## src/rtl/c64_bus_slave_if.sv

```systemverilog
// rtl/c64_bus_slave_if.sv - expansion-port bus and register-file request bundle for c64_bus_slave
interface c64_bus_slave_if #(
   parameter int IO_ADDR_BITS = 5
);
   logic                    phi2_lock;
   logic                    half_p1;
   logic                    full_m2;
   logic                    full_p1;
   logic [15:0]             addr_in;
   logic [7:0]              data_in;
   logic                    rw_in;
   logic                    io1_n;
   logic                    io2_n;
   logic [7:0]              reg_rdata;
   logic                    reg_rd;
   logic                    reg_wr;
   logic [IO_ADDR_BITS-1:0] reg_addr;
   logic [7:0]              reg_wdata;
   logic                    reg_io1;
   logic [7:0]              data_out;
   logic                    data_oe;

   modport slave (
      input  phi2_lock, half_p1, full_m2, full_p1, addr_in, data_in, rw_in,
             io1_n, io2_n, reg_rdata,
      output reg_rd, reg_wr, reg_addr, reg_wdata, reg_io1, data_out, data_oe
   );

   modport master (
      output phi2_lock, half_p1, full_m2, full_p1, addr_in, data_in, rw_in,
             io1_n, io2_n, reg_rdata,
      input  reg_rd, reg_wr, reg_addr, reg_wdata, reg_io1, data_out, data_oe
   );
endinterface

```

## src/rtl/c64_bus_slave.sv

```systemverilog
// rtl/c64_bus_slave.sv - IO2 bus slave issuing one register request per phi2 cycle; C64_BUS_SLAVE_IO1_EN adds IO1
module c64_bus_slave #(
   parameter int IO_ADDR_BITS = 5,
   parameter int OE_HOLD      = 1
) (
   input  logic           clk,
   input  logic           rst_n,
   c64_bus_slave_if.slave bus
);
   typedef enum logic [2:0] {IDLE, RD_REQ, RD_CAP, RD_DRIVE, WR_WAIT, WR_REQ} state_t;
   localparam logic [1:0] OE_HOLD_C = 2'(OE_HOLD);

   state_t                  state_q, state_d;
   logic [IO_ADDR_BITS-1:0] reg_addr_q, reg_addr_d;
   logic [7:0]              reg_wdata_q, reg_wdata_d;
   logic [7:0]              data_out_q, data_out_d;
   logic                    reg_io1_q, reg_io1_d;
   logic                    data_oe_q, data_oe_d;
   logic [1:0]              hold_cnt_q, hold_cnt_d;
   logic                    sel_io1, start, drive_done;
   logic                    unused_bus;

   assign unused_bus = ^{bus.io1_n, bus.addr_in[15:IO_ADDR_BITS]};

   always_comb begin
`ifdef C64_BUS_SLAVE_IO1_EN
      sel_io1 = ~bus.io1_n & bus.io2_n;
`else
      sel_io1 = 1'b0;
`endif
      // full_p1 wins a collision with half_p1 from a degenerate divider
      start = bus.phi2_lock & bus.half_p1 & ~bus.full_p1 & (~bus.io2_n | sel_io1);
      drive_done = (hold_cnt_q == 2'd1) ||
                   (hold_cnt_q == 2'd0 && bus.full_p1 && OE_HOLD_C == 2'd0);
   end

   always_ff @(posedge clk) begin
      if (!rst_n) begin
         state_q     <= IDLE;
         reg_addr_q  <= '0;
         reg_wdata_q <= 8'h00;
         data_out_q  <= 8'h00;
         reg_io1_q   <= 1'b0;
         data_oe_q   <= 1'b0;
         hold_cnt_q  <= 2'd0;
      end else begin
         state_q     <= state_d;
         reg_addr_q  <= reg_addr_d;
         reg_wdata_q <= reg_wdata_d;
         data_out_q  <= data_out_d;
         reg_io1_q   <= reg_io1_d;
         data_oe_q   <= data_oe_d;
         hold_cnt_q  <= hold_cnt_d;
      end
   end

   always_comb begin
      state_d = state_q;
      case (state_q)
         IDLE:     if (start) state_d = bus.rw_in ? RD_REQ : WR_WAIT;
         RD_REQ:   state_d = RD_CAP;
         RD_CAP:   state_d = RD_DRIVE;
         RD_DRIVE: if (drive_done) state_d = IDLE;
         WR_WAIT:  if (bus.full_m2) state_d = WR_REQ;
         WR_REQ:   state_d = IDLE;
         default:  state_d = IDLE;
      endcase
      // an issued write strobe completes; everything else aborts on lock loss
      if (!bus.phi2_lock && state_q != WR_REQ) state_d = IDLE;
   end

   always_comb begin
      reg_addr_d  = reg_addr_q;
      reg_io1_d   = reg_io1_q;
      reg_wdata_d = reg_wdata_q;
      data_out_d  = data_out_q;
      hold_cnt_d  = 2'd0;
      if (state_q == IDLE && start) begin
         reg_addr_d = bus.addr_in[IO_ADDR_BITS-1:0];
         reg_io1_d  = sel_io1;
      end
      if (state_q == WR_WAIT && bus.full_m2 && bus.phi2_lock) reg_wdata_d = bus.data_in;
      if (state_q == RD_CAP && bus.phi2_lock) data_out_d = bus.reg_rdata;
      if (state_q == RD_DRIVE && bus.phi2_lock && !drive_done) begin
         if (hold_cnt_q != 2'd0)  hold_cnt_d = hold_cnt_q - 2'd1;
         else if (bus.full_p1)    hold_cnt_d = OE_HOLD_C;
      end
      data_oe_d  = (state_d == RD_DRIVE);
      bus.reg_rd = (state_q == RD_REQ);
      bus.reg_wr = (state_q == WR_REQ);
   end

   assign bus.reg_addr  = reg_addr_q;
   assign bus.reg_wdata = reg_wdata_q;
   assign bus.reg_io1   = reg_io1_q;
   assign bus.data_out  = data_out_q;
   assign bus.data_oe   = data_oe_q;
endmodule
```

## src/flat_wrapper.sv

```systemverilog
// flat-port wrapper written by rule: the top's interface ports become plain ports
module c64_bus_slave_flat 
#(
   parameter int IO_ADDR_BITS = 5,
   parameter int OE_HOLD      = 1
)
  (clk, rst_n, bus_phi2_lock, bus_half_p1, bus_full_m2, bus_full_p1, bus_addr_in, bus_data_in, bus_rw_in, bus_io1_n, bus_io2_n, bus_reg_rdata, bus_reg_rd, bus_reg_wr, bus_reg_addr, bus_reg_wdata, bus_reg_io1, bus_data_out, bus_data_oe);
  c64_bus_slave_if #(.IO_ADDR_BITS(IO_ADDR_BITS)) bus_i ();
  input  logic clk;
  input  logic rst_n;
  input wire logic [$bits(bus_i.phi2_lock)-1:0] bus_phi2_lock;
  input wire logic [$bits(bus_i.half_p1)-1:0] bus_half_p1;
  input wire logic [$bits(bus_i.full_m2)-1:0] bus_full_m2;
  input wire logic [$bits(bus_i.full_p1)-1:0] bus_full_p1;
  input wire logic [$bits(bus_i.addr_in)-1:0] bus_addr_in;
  input wire logic [$bits(bus_i.data_in)-1:0] bus_data_in;
  input wire logic [$bits(bus_i.rw_in)-1:0] bus_rw_in;
  input wire logic [$bits(bus_i.io1_n)-1:0] bus_io1_n;
  input wire logic [$bits(bus_i.io2_n)-1:0] bus_io2_n;
  input wire logic [$bits(bus_i.reg_rdata)-1:0] bus_reg_rdata;
  output wire logic [$bits(bus_i.reg_rd)-1:0] bus_reg_rd;
  output wire logic [$bits(bus_i.reg_wr)-1:0] bus_reg_wr;
  output wire logic [$bits(bus_i.reg_addr)-1:0] bus_reg_addr;
  output wire logic [$bits(bus_i.reg_wdata)-1:0] bus_reg_wdata;
  output wire logic [$bits(bus_i.reg_io1)-1:0] bus_reg_io1;
  output wire logic [$bits(bus_i.data_out)-1:0] bus_data_out;
  output wire logic [$bits(bus_i.data_oe)-1:0] bus_data_oe;
  assign bus_i.phi2_lock = bus_phi2_lock;
  assign bus_i.half_p1 = bus_half_p1;
  assign bus_i.full_m2 = bus_full_m2;
  assign bus_i.full_p1 = bus_full_p1;
  assign bus_i.addr_in = bus_addr_in;
  assign bus_i.data_in = bus_data_in;
  assign bus_i.rw_in = bus_rw_in;
  assign bus_i.io1_n = bus_io1_n;
  assign bus_i.io2_n = bus_io2_n;
  assign bus_i.reg_rdata = bus_reg_rdata;
  assign bus_reg_rd = bus_i.reg_rd;
  assign bus_reg_wr = bus_i.reg_wr;
  assign bus_reg_addr = bus_i.reg_addr;
  assign bus_reg_wdata = bus_i.reg_wdata;
  assign bus_reg_io1 = bus_i.reg_io1;
  assign bus_data_out = bus_i.data_out;
  assign bus_data_oe = bus_i.data_oe;
  c64_bus_slave #(.IO_ADDR_BITS(IO_ADDR_BITS), .OE_HOLD(OE_HOLD)) u_core (.clk(clk), .rst_n(rst_n), .bus(bus_i));
endmodule
```

## config.mk

```make
export PLATFORM = asap7
export DESIGN_NAME = c64_bus_slave_flat
export DESIGN_NICKNAME = d
export VERILOG_FILES = /design/src/rtl/c64_bus_slave_if.sv /design/src/rtl/c64_bus_slave.sv /design/src/flat_wrapper.sv
export SDC_FILE = /design/constraint.sdc
export NUM_CORES = 1
export LEC_CHECK = 0
export ABC_AREA = 1
export ABC_CLOCK_PERIOD_IN_PS = 310
export BUFFER_PORTS_ARGS = -buffer_cell BUFx2_ASAP7_75t_R
export CAP_MARGIN = 10
export CELL_PAD_IN_SITES_DETAIL_PLACEMENT = 1
export CELL_PAD_IN_SITES_GLOBAL_PLACEMENT = 1
export CORE_UTILIZATION = 39
export CORNER = BC
export CTS_CLUSTER_DIAMETER = 20
export DETAILED_ROUTE_END_ITERATION = 16
export GPL_TIMING_DRIVEN = 0
export PLACE_DENSITY = 0.95
export SLEW_MARGIN = 20
export SYNTH_ARGS = -nofsm -noshare
export SYNTH_HDL_FRONTEND = slang
export SYNTH_SLANG_ARGS = --single-unit
```

## constraint.sdc

```tcl
# times in ps, capacitances in fF
create_clock -name clk -period 310 [get_ports clk]
set_input_delay 31 -clock clk [delete_from_list [all_inputs] [get_ports clk]]
set_output_delay 31 -clock clk [all_outputs]
set_load 2 [all_outputs]
```

# Word level (Yosys, flattened, before mapping)
# Index checks and enable logic that the tools add are counted.
# totals
elab_cells	40
in_bits	41
reg_bits	27
out_inout_bits	25
# classes
n_bitwise	5
mux	8
reduce_logical	12
n_eq_ne	8
add_sub_neg	1
# ops
cell	count
$mux 3	5
$pmux 3 s5	1
$eq 3x2->1 const B	3
$logic_and 1x1->1	7
$eq 3x3->1 const B	2
$and 1x1->1	3
$eq 3x1->1 const B	1
$logic_not 3->1	1
$ne 3x3->1 const B	1
$eq 2x1->1 const B	1
$logic_not 1->1	2
$mux 2	1
$not 1->1	2
$reduce_and 2->1	1
$reduce_bool 2->1	1
$sub 2x1->2 const B	1
$mux 1	1

# Logic depth before layout (Yosys ltp)
# Gate-level depths: netlist (run 1).
# logic_depth
ltp_word	7
ltp_mapped	8

# Worst setup path after synthesis (run 1)
# OpenSTA, ideal clock, no wires.
# synth_path
path_type	register to register
from	register u_core.state_q[2]
to	register u_core.data_out_q[5], in the netlist u_core.bus.data_out[5]
stages_incl_launch_ff	8
synth_period_minus_slack_ps	144.3
path_buffers	2
arrival_time_ps	129.4
required_ps	295.1
setup_time_ps	14.9
path_slack_ps	165.7
cell_sequence	DFFHQNx1 > BUFx6f > NAND2x1 > NOR2x2 > AND2x4 > BUFx12f > OAI21x1 > AOI21x1
# synth_between
elab_chain_len	2
# synth_rtl
item	line_no	text
from (decl)	c64_bus_slave.sv:13	state_t state_q, state_d;
from (signal assigned)	c64_bus_slave.sv:47	state_q <= state_d;
$eq 3x2->1	c64_bus_slave.sv:83	if (state_q == RD_CAP && bus.phi2_lock) data_out_d = bus.reg_rdata;
$logic_and 1x1->1	c64_bus_slave.sv:83	
to (signal assigned)	c64_bus_slave.sv:50	data_out_q <= data_out_d;
to (decl)	c64_bus_slave.sv:16	logic [7:0] data_out_q, data_out_d;
# No other way between the ends.
# A chain may end at the register's enable or synchronous reset.

# Final worst setup path (run 1)
# layout_path
from	register u_core.state_q[0]
to	output bus_reg_wr
# layout_between
elab_chain_len	1
# layout_rtl
item	line_no	text
$eq 3x3->1	c64_bus_slave.sv:90	bus.reg_wr = (state_q == WR_REQ);
to (decl)	flat_wrapper.sv:22	output wire logic [$bits(bus_i.reg_wr)-1:0] bus_reg_wr;
# No other way between the ends.

==> results_dict.tcl, run 1 <==
set metrics [dict create \
    placeableCoreArea_um2 49.66 \
    p_clk_share_pct 32.3 \
    share_of_post_route_cells_with_drive_strength_above_1_pct 35.45 \
    critical_path.endpoint_type "output port" \
    yosys_warnings 1 \
    cp_cell_sequence "BUFx3 > INVx1 > AND3x1 > BUFx2" \
    initial_utilization_pct 40.05 \
    power.switching_uw 56.20 \
    fin_crit_sh_pct 57.06 \
    power.share.combinational_pct 11.3 \
    synth.net_count 203 \
    port_buffers 51 \
    clock_tree.buffer_depth 2 \
    finish.instance_area_um2 25.79 \
    critPathSlowestCell "DFFHQNx1_ASAP7_75t_R" \
    synth.top_cells.by_area "DFFHQNx1_ASAP7_75t_R, OAI21x1_ASAP7_75t_R, INVx1_ASAP7_75t_R, AOI21x1_ASAP7_75t_R, AND3x1_ASAP7_75t_R" \
    placement.cell_area_um2 25.12 \
    final_period_minus_worst_setup_slack_ps 176.9 \
    route.detailed.drc 0 \
    power.switching_fraction_pct 23.81 \
    grt_start_max_net_pins 16 \
    cts.repair.resized 0 \
    vias 1495 \
    max_clock_freq_ghz 5.653 \
    synthToLayoutAreaGrowth_pct 29.69 \
    wire_length_of_the_first_global_routing_pass_um 644 \
    status "complete, no violations" \
    cts.clk_slew.worst_paths_ps 34 \
    die_width_um 9.140 \
    cts_post_setup_buffers_inserted 0 \
    final_critical_path_setup_slack_ps 133.1 \
    cpPeakStageDelay_ps 40 \
    holdCritPathClass "in -> reg" \
    globalRouteTotalUtil_pct 5.859 \
    required_ps 279 \
    average_cell_area_after_synthesis_um2 0.1228 \
    finalSetupViolations 0 \
    drt-pass1-iter-count 3 \
    slew_viol_final 0 \
    insertedDiodeCount 0 \
    p_leak_nw 16.11 \
    die-height_um 9.140 \
    max_slew.worst_pin.slew_ps 43.23 \
    drt-m2-wl_um 159 \
    cts_num_sinks 27 \
    netlist.area_leader.share_pct 39.59 \
    vias_per_cell 5.496 \
    vdd_ir_drop_max_mv 1.923 \
    yosys.cell_types.count 23 \
    number_of_flip_flops_and_latches_in_the_synthesized_netlist 27 \
    cts-buffers-inserted 3 \
    slew-limit-headroom_pct 86.49 \
    final_antenna_net_count 0 \
    setup_total_negative_slack_ps 0 \
    dr.first_iter.drc_count 21 \
    routed_wire_length_per_instance_um 1.445 \
    design.die.area_um2 83.54 \
    seq_power_share_pct 56.4 \
    std_cell_rows 26 \
    cellPowerDensity_mw_per_mm2 9151 \
    critPathArrivalTime_ps 146 \
    drv_cap 0 \
    root_buffer "BUFx2_ASAP7_75t_R" \
    routed_m3_length_um 185 \
    gp_congestion 0.4950 \
    final_report_hold_violation_count 0 \
    p_int_uw 179.8 \
    detailroute.wirelength.m4_um 23 \
    layout.nets 262 \
    layout_common_cells "BUFx2_ASAP7_75t_R, INVx1_ASAP7_75t_R, DFFHQNx1_ASAP7_75t_R, OAI21x1_ASAP7_75t_R, AOI21x1_ASAP7_75t_R" \
    cts_max_level 1 \
    grt_overflow 0 \
    netlist.top_cell.by_area "DFFHQNx1_ASAP7_75t_R" \
    fin_hold_ws_ps 1.453 \
    crit_path_max_fanout 6 \
    io-pin-count 66 \
    routed_wl_um 393 \
    cp-start-kind "register" \
    clock_latency_ps 38 \
    synthesis.instances 162 \
    syn_area_um2 19.89 \
    preCtsSetupSlack_ps 156.2 \
    first_global_vias 1500 \
    unrepaired_setup_endpoints_after_global_routing "false" \
    cts_tree "built" \
    worst_path_class_setup "reg -> out" \
    clock-skew-final_ps 2.823 \
    layout.cells.most_common "BUFx2_ASAP7_75t_R" \
    sequential_to_total_area_share_from_yosys_stat_pct 39.59 \
    post-dp-hpwl_um 311.1 \
]
==> through the flow <==
step,instances,total power [mW],util (%)
after detailed placement,265,0.1643,50.59
after global placement,265,0.1641,50.59
final,272,0.2360,51.94
after floorplan,162,0.1529,-
after global routing,272,0.2415,51.94
after CTS,269,0.2370,51.50
==> cell type report <==
type	count	area, um^2
fillers	383	23.87
multi-input cells	84	9.054
flip-flops and latches	27	7.873
repair buffers	54	3.937
inverters	40	1.808
well taps	52	1.516
plain buffers	10	1.108
clock buffers	4	0.4520
tie cells	1	0.04374
==> worst max-delay path, delay by kind of cell, from the launching register on <==
family                 cells  cell delay, ps
DFF                        1              40
and+or+nand+nor            1              19
buffers and inverters      3              48
==> state kept, by name, indices dropped and copies added (netlist names) <==
| name | cells |
|---|---|
| u_core.bus.reg_addr | 5 |
| u_core.bus.data_out | 8 |
| u_core.state_q | 3 |
| u_core.hold_cnt_q | 2 |
| u_core.bus.data_oe | 1 |
| u_core.bus.reg_wdata | 8 |
==> cell usage after synthesis <==
| cell type | number |
|---|---|
| INVx1_ASAP7_75t_R | 39 |
| DFFHQNx1_ASAP7_75t_R | 27 |
| OAI21x1_ASAP7_75t_R | 15 |
| AOI21x1_ASAP7_75t_R | 14 |
| AND3x1_ASAP7_75t_R | 11 |
| AO21x1_ASAP7_75t_R | 9 |
| OR4x1_ASAP7_75t_R | 9 |
| NAND2x1_ASAP7_75t_R | 7 |
| NOR2x1_ASAP7_75t_R | 5 |
| BUFx2_ASAP7_75t_R | 4 |
| BUFx3_ASAP7_75t_R | 3 |
| NOR2x2_ASAP7_75t_R | 3 |
| AND2x2_ASAP7_75t_R | 2 |
| BUFx6f_ASAP7_75t_R | 2 |
| NAND2x2_ASAP7_75t_R | 2 |
| NAND3x1_ASAP7_75t_R | 2 |
| NOR3x1_ASAP7_75t_R | 2 |
| AND2x4_ASAP7_75t_R | 1 |
| AOI211x1_ASAP7_75t_R | 1 |
| BUFx12f_ASAP7_75t_R | 1 |
| INVx5_ASAP7_75t_R | 1 |
| OR2x2_ASAP7_75t_R | 1 |
| TIELOx1_ASAP7_75t_R | 1 |
==> routing by layer <==
layer	vias to the layer above	track usage (%)	share of wire, %
M4	35	2.059	5.9
M1	622	-	-
M7	-	0	0
M5	0	3.053	6.1
M6	0	0	0
M3	80	11.00	47
M2	758	12.56	40
==> cells by family after synthesis <==
| group | count (synthesis) | share of synthesized area, % |
|---|---|---|
| DFF | 27 | 39.59 |
| and+or+nand+nor | 45 | 23.68 |
| buffers and inverters | 50 | 14.66 |
| other | 1 | 0.2199 |
| AOI/OAI and AO/OA | 39 | 21.85 |
==> timing repair <==
item                       CTS  global route
setup endpoints to repair    0             0
hold buffers                 0             3
hold endpoints to repair     0             3
==> power by group through the flow <==
stage	combinational (mW)	sequential (mW)	clock [mW]
after floorplan	0.0147	0.138	0
after global placement	0.0258	0.138	0
after detailed placement	0.0260	0.138	0
after CTS	0.0261	0.133	0.0778
after global routing	0.0280	0.133	0.0802
final	0.0267	0.133	0.0762
==> path summary, 6_finish.rpt <==
path	from	to	slack, ps	cells past startpoint
worst min register to register	u_core.bus.reg_addr[1]$_SDFFE_PN0P_	u_core.bus.reg_addr[1]$_SDFFE_PN0P_	37	1
worst max register to register	u_core.state_q[0]$_SDFF_PN0_	u_core.bus.data_out[5]$_SDFFE_PN0P_	156	7
worst min-delay path	bus_reg_rdata[5]	u_core.bus.data_out[5]$_SDFFE_PN0P_	1	3
worst max-delay path	u_core.state_q[0]$_SDFF_PN0_	bus_reg_wr	133	4
Note: power is estimated with default switching activity, not from simulation.
==> run 2: changes to the inputs <==
Settings changed: ABC_CLOCK_PERIOD_IN_PS 310 to 165, CORE_UTILIZATION 39 to 36, PLACE_DENSITY 0.95 to 0.89.
Clock period 310 ps to 165 ps, I/O delays scaled along.
==> run 2 against run 1 <==
  * Design area is 6.4% higher
  * Count of clock-buffer cells in the layout is the same
  * First-iteration DRC count grew 71%
  * Register-to-register slack worse by 150 ps
  * Sequential power rose by 88%
  * Global-route usage is 0.70 points higher
  * Die area is 6.5% higher
  * Non-clock buffer count increased by 21
  * Utilization down 1.0 points
  * Worst setup slack worse by 130 ps
  * Worst hold slack got worse by 0.18 ps
  * Routed wire length grew 12%
  * Critical path type is now reg -> reg
  * Largest cell class unchanged
  * Highest routed layer unchanged
==> results_dict.tcl, run 2 (same netlist as run 1, synthesis figures left out) <==
set metrics [dict create \
    final_period_minus_worst_setup_slack_ps 159.9 \
    final_report_hold_violation_count 0 \
    wire_length_of_the_first_global_routing_pass_um 754 \
    max_clock_freq_ghz 6.252 \
    required_ps 198 \
    vias 1573 \
    final_critical_path_setup_slack_ps 5.054 \
    crit_family "buffers and inverters" \
    p_leak_nw 17.19 \
    routed_wire_length_per_instance_um 1.492 \
    fin_hold_ws_ps 1.270 \
    preCtsSetupSlack_ps 11.32 \
    cts_max_level 1 \
    clock_tree.buffer_depth 2 \
    post-dp-hpwl_um 327.6 \
    holdCritPathClass "in -> reg" \
    cts_post_setup_buffers_inserted 0 \
    io-pin-count 66 \
    cp_cell_sequence "BUFx6f > NAND3x1 > INVx1 > NAND2x2 > OAI21x1 > AOI21x1 > BUFx2" \
    insertedDiodeCount 0 \
    grt_start_max_net_pins 16 \
    critPathSlowestCell "DFFHQNx1_ASAP7_75t_R" \
    cpPeakStageDelay_ps 43 \
    clock-skew-final_ps 2.461 \
    route.detailed.drc 0 \
    vias_per_cell 5.332 \
    grt_overflow 0 \
    fin_crit_sh_pct 96.94 \
    first_global_vias 1704 \
    synthToLayoutAreaGrowth_pct 38.05 \
    layout_common_cells "BUFx2_ASAP7_75t_R, INVx1_ASAP7_75t_R, DFFHQNx1_ASAP7_75t_R, OAI21x1_ASAP7_75t_R, AOI21x1_ASAP7_75t_R" \
    routed_wl_um 440 \
    cp-start-kind "register" \
    slew-limit-headroom_pct 86.15 \
    dr.first_iter.drc_count 36 \
    critical_path.endpoint_type "register" \
    unrepaired_setup_endpoints_after_global_routing "false" \
    layout.cells.most_common "BUFx2_ASAP7_75t_R" \
    drt-pass1-iter-count 3 \
    placeableCoreArea_um2 53.93 \
    port_buffers 51 \
    clock_latency_ps 37 \
    gp_congestion 0.4919 \
    placement.cell_area_um2 25.18 \
    wp_buf_inv 3 \
    n_fill_cell 425 \
    worst_path_class_setup "reg -> reg" \
    initial_utilization_pct 36.87 \
    drv_cap 0 \
    globalRouteTotalUtil_pct 6.559 \
    final_antenna_net_count 0 \
    cts_tree "built" \
    slew_viol_final 0 \
    setup_total_negative_slack_ps 0 \
    cts-buffers-inserted 3 \
    cts_num_sinks 27 \
    cts.clk_slew.worst_paths_ps 33 \
    design.die.area_um2 88.96 \
    finalSetupViolations 0 \
    critPathArrivalTime_ps 193 \
    layout.nets 283 \
    max_slew.worst_pin.slew_ps 44.32 \
    finish.instance_area_um2 27.45 \
    std_cell_rows 27 \
    status "complete, no violations" \
    die-height_um 9.432 \
    die_width_um 9.432 \
    crit_path_max_fanout 10 \
    cellPowerDensity_mw_per_mm2 16590 \
    vdd_ir_drop_max_mv 3.584 \
    root_buffer "BUFx2_ASAP7_75t_R" \
    share_of_post_route_cells_with_drive_strength_above_1_pct 41.49 \
]
-- run 2: cell count changes in the layout (fill, tap and decap cells not counted), sizes merged --
cell,delta
BUF,+21
-- run 2: where the power goes --
group	internal, mW	leakage [nW]	switching [mW]	total, mW
clock	0.0665	0.359	0.0773	0.144
sequential	0.249	4.45	0.00150	0.250
combinational	0.0310	12.4	0.0304	0.0615
total	0.346	17.2	0.109	0.455
-- run 2: final cells by class --
| class | instances | area [um^2] | share of cell area [%] |
|---|---|---|---|
| buffer | 10 | 1.166 | 4.249 |
| clock buffer | 4 | 0.4520 | 1.646 |
| inverter | 40 | 1.823 | 6.638 |
| multi-input combinational | 84 | 9.054 | 32.98 |
| sequential | 27 | 7.873 | 28.68 |
| tap | 54 | 1.575 | 5.736 |
| tie | 1 | 0.04374 | 0.1593 |
| timing repair buffer | 75 | 5.468 | 19.92 |
-- run 2: worst paths after layout --
check | from | end | slack, ps | depth (start not counted)
setup / recovery | u_core.state_q[1]$_SDFF_PN0_ | u_core.bus.reg_addr[4]$_SDFFE_PN0P_ | 5 | 7
hold / removal | bus_addr_in[3] | u_core.bus.reg_addr[3]$_SDFFE_PN0P_ | 1 | 4
setup reg to reg | u_core.state_q[1]$_SDFF_PN0_ | u_core.bus.reg_addr[4]$_SDFFE_PN0P_ | 5 | 7
hold reg to reg | u_core.bus.reg_addr[0]$_SDFFE_PN0P_ | u_core.bus.reg_addr[0]$_SDFFE_PN0P_ | 37 | 1
-- run 2: metal layers --
| metal | track usage (%) | wire, um |
|---|---|---|
| M7 | 0 | 0 |
| M6 | 0 | 0 |
| M5 | 2.513 | 23 |
| M4 | 2.451 | 39 |
| M3 | 13.73 | 216 |
| M2 | 13.07 | 160 |
-- run 2: repair_timing --
action | CTS | global route
resized for setup | 0 | 2
hold buffers | 24 | 0
endpoints found under the hold margin | 15 | 0
setup endpoints to repair | 0 | 3
-- run 2: tightest hold or removal path, cell delays in order --
cell and delay, ps:
BUFx2_ASAP7_75t_R 10, BUFx2_ASAP7_75t_R 12, OAI21x1_ASAP7_75t_R 8, AOI21x1_ASAP7_75t_R 6
-- run 2: through the flow --
step | util, % | power, mW | instances
detailed placement | 46.69 | 0.3087 | 267
global placement | 46.69 | 0.3084 | 267
global route | 50.91 | 0.4652 | 295
finish | 50.91 | 0.4554 | 295
floorplan | - | 0.2873 | 162
CTS | 50.77 | 0.4582 | 295
==> run 3: changes to the inputs <==
==> constraint.sdc (replaced) <==
# times in ps, capacitances in fF
create_clock -name clk -period 165 [get_ports clk]
set_input_delay 33 -clock clk [delete_from_list [all_inputs] [get_ports clk]]
set_output_delay 33 -clock clk [all_outputs]
set_load 2 [all_outputs]
==> run 3 against run 2 <==
  * Flip-flop and latch count did not move
  * Final cell count fell by 3.4%
  * Sequential share of layout area rose by 0.18 points
  * Largest cell class unchanged
  * Global-route usage fell by 0.38 points
  * The run now ends with setup timing unresolved
  * Total power fell by 2.1%
  * Sequential power barely moved
==> results_dict.tcl, run 3 (same netlist as run 1, synthesis figures left out) <==
set metrics [dict create \
    min_from "bus_reg_rdata[3]" \
    cp-startpoint "u_core.state_q[0]$_SDFF_PN0_" \
    final_antenna_net_count 0 \
    share_of_post_route_cells_with_drive_strength_above_1_pct 39.39 \
    min_delay_path_depth 3 \
    required_ps 132 \
    holdCritPathClass "in -> reg" \
    drv_cap 0 \
    vias 1538 \
    clock_latency_ps 37 \
    n_fill_cell 416 \
    p_leak_nw 18.41 \
    violations "setup timing" \
    cts_num_sinks 27 \
    synthToLayoutAreaGrowth_pct 37.17 \
    final_report_hold_violation_count 0 \
    preCtsSetupSlack_ps 9.069 \
    status "finished with violations" \
    timing.reg2reg.worst_path_depth 8 \
    cpPeakStageDelay_ps 43 \
    cp_cell_sequence "BUFx6f > INVx4 > AND3x1 > BUFx3" \
    cts_max_level 1 \
    insertedDiodeCount 0 \
    routed_wl_um 439 \
    finalSetupViolations 3 \
    clock-skew-final_ps 2.775 \
    finish.instance_area_um2 27.28 \
    die-height_um 9.432 \
    grt_overflow 0 \
    route.detailed.drc 0 \
    cts-buffers-inserted 3 \
    crit_path_max_fanout 3 \
    hold_buffers 0 \
    root_buffer "BUFx2_ASAP7_75t_R" \
    cellPowerDensity_mw_per_mm2 16350 \
    grt_start_max_net_pins 16 \
    max_clock_freq_ghz 5.955 \
    initial_utilization_pct 36.87 \
    slew-limit-headroom_pct 86.86 \
    dr.first_iter.drc_count 38 \
    worst-r2r-setup-slack_ps -0.4 \
    power_uw 445.9 \
    gp_congestion 0.4919 \
    post-dp-hpwl_um 327.6 \
    globalRouteTotalUtil_pct 6.183 \
    critical_path.endpoint_type "output port" \
    slew_viol_final 0 \
    critPathSlowestCell "DFFHQNx1_ASAP7_75t_R" \
    first_global_vias 1597 \
    layout.core_utilization_pct 50.58 \
    crit_path_to "bus_reg_wr" \
    clock_tree.buffer_depth 2 \
    cts_tree "built" \
    critPathArrivalTime_ps 135 \
    layout_common_cells "BUFx2_ASAP7_75t_R, INVx1_ASAP7_75t_R, DFFHQNx1_ASAP7_75t_R, OAI21x1_ASAP7_75t_R, AOI21x1_ASAP7_75t_R" \
    placeableCoreArea_um2 53.93 \
    placement.cell_area_um2 25.18 \
    die_width_um 9.432 \
    vdd_ir_drop_max_mv 3.486 \
    design.die.area_um2 88.96 \
    cts.clk_slew.worst_paths_ps 34 \
    max_slew.worst_pin.slew_ps 42.04 \
    layout.nets 273 \
    layout.cells.most_common "BUFx2_ASAP7_75t_R" \
    std_cell_rows 27 \
    unrepaired_setup_endpoints_after_global_routing "true" \
    final_period_minus_worst_setup_slack_ps 167.9 \
    routed_wire_length_per_instance_um 1.540 \
    rr_endpoint "u_core.bus.data_out[6]$_SDFFE_PN0P_" \
    final_critical_path_setup_slack_ps -2.929 \
    worst_path_class_setup "reg -> out" \
    port_buffers 51 \
    cp-start-kind "register" \
    wire_length_of_the_first_global_routing_pass_um 706 \
    fin_crit_sh_pct 101.8 \
    crit-reg2reg-launch "u_core.state_q[0]$_SDFF_PN0_" \
    vias_per_cell 5.396 \
    drt-pass1-iter-count 2 \
    io-pin-count 66 \
]
-- run 3: cell type report --
cell class                      count  area [um^2]  area share, %
Buffer                             10        1.225          4.490
Tie cell                            1      0.04374         0.1603
Inverter                           40        1.866          6.841
Timing Repair Buffer               63        4.899          17.96
Tap cell                           54        1.575          5.772
Sequential cell                    27        7.873          28.86
Clock buffer                        4       0.4520          1.657
Multi-Input combinational cell     86        9.346          34.26
-- run 3: worst min-delay path by stage --
stage                                                      to
after floorplan           u_core.bus.data_out[0]$_SDFFE_PN0P_
after global routing      u_core.bus.data_out[0]$_SDFFE_PN0P_
after global placement    u_core.bus.reg_addr[0]$_SDFFE_PN0P_
after CTS                 u_core.bus.data_out[6]$_SDFFE_PN0P_
after detailed placement  u_core.bus.reg_addr[2]$_SDFFE_PN0P_
final                     u_core.bus.data_out[3]$_SDFFE_PN0P_
-- run 3: critical path, delay by kind of cell, from the launching register on --
kind          cells  cell delay [ps]
flops             1               43
buf+inv           3               36
simple gates      1               17
-- run 3: metal layers --
layer	track usage (%)	vias up	routed length, um
M4	2.729	29	40
M5	2.223	0	20
M1	-	646	-
M3	12.77	81	217
M2	12.28	782	160
M7	0	-	0
M6	0	0	0
-- run 3: power by group --
| group | switching, mW | total, mW | internal, mW | leakage, nW |
|---|---|---|---|---|
| sequential | 0.00148 | 0.250 | 0.249 | 4.45 |
| combinational | 0.0282 | 0.0520 | 0.0238 | 13.6 |
| clock | 0.0774 | 0.144 | 0.0665 | 0.359 |
-- run 3: what timing repair did --
item / CTS / global route
cloned: 0 / 3
pin swaps: 2 / 3
endpoints found under the setup margin: 2 / 26
gates resized for setup: 7 / 3
setup buffers: 5 / 6
-- run 3: stage by stage --
step	hold WS (ps)	setup TNS, ps	cells
final	3.296	-5.679	285
after global routing	2.746	-58.41	285
after CTS	2.503	-5.492	276
after detailed placement	36.32	0	267
after global placement	35.91	0	267
after floorplan	34.54	0	162
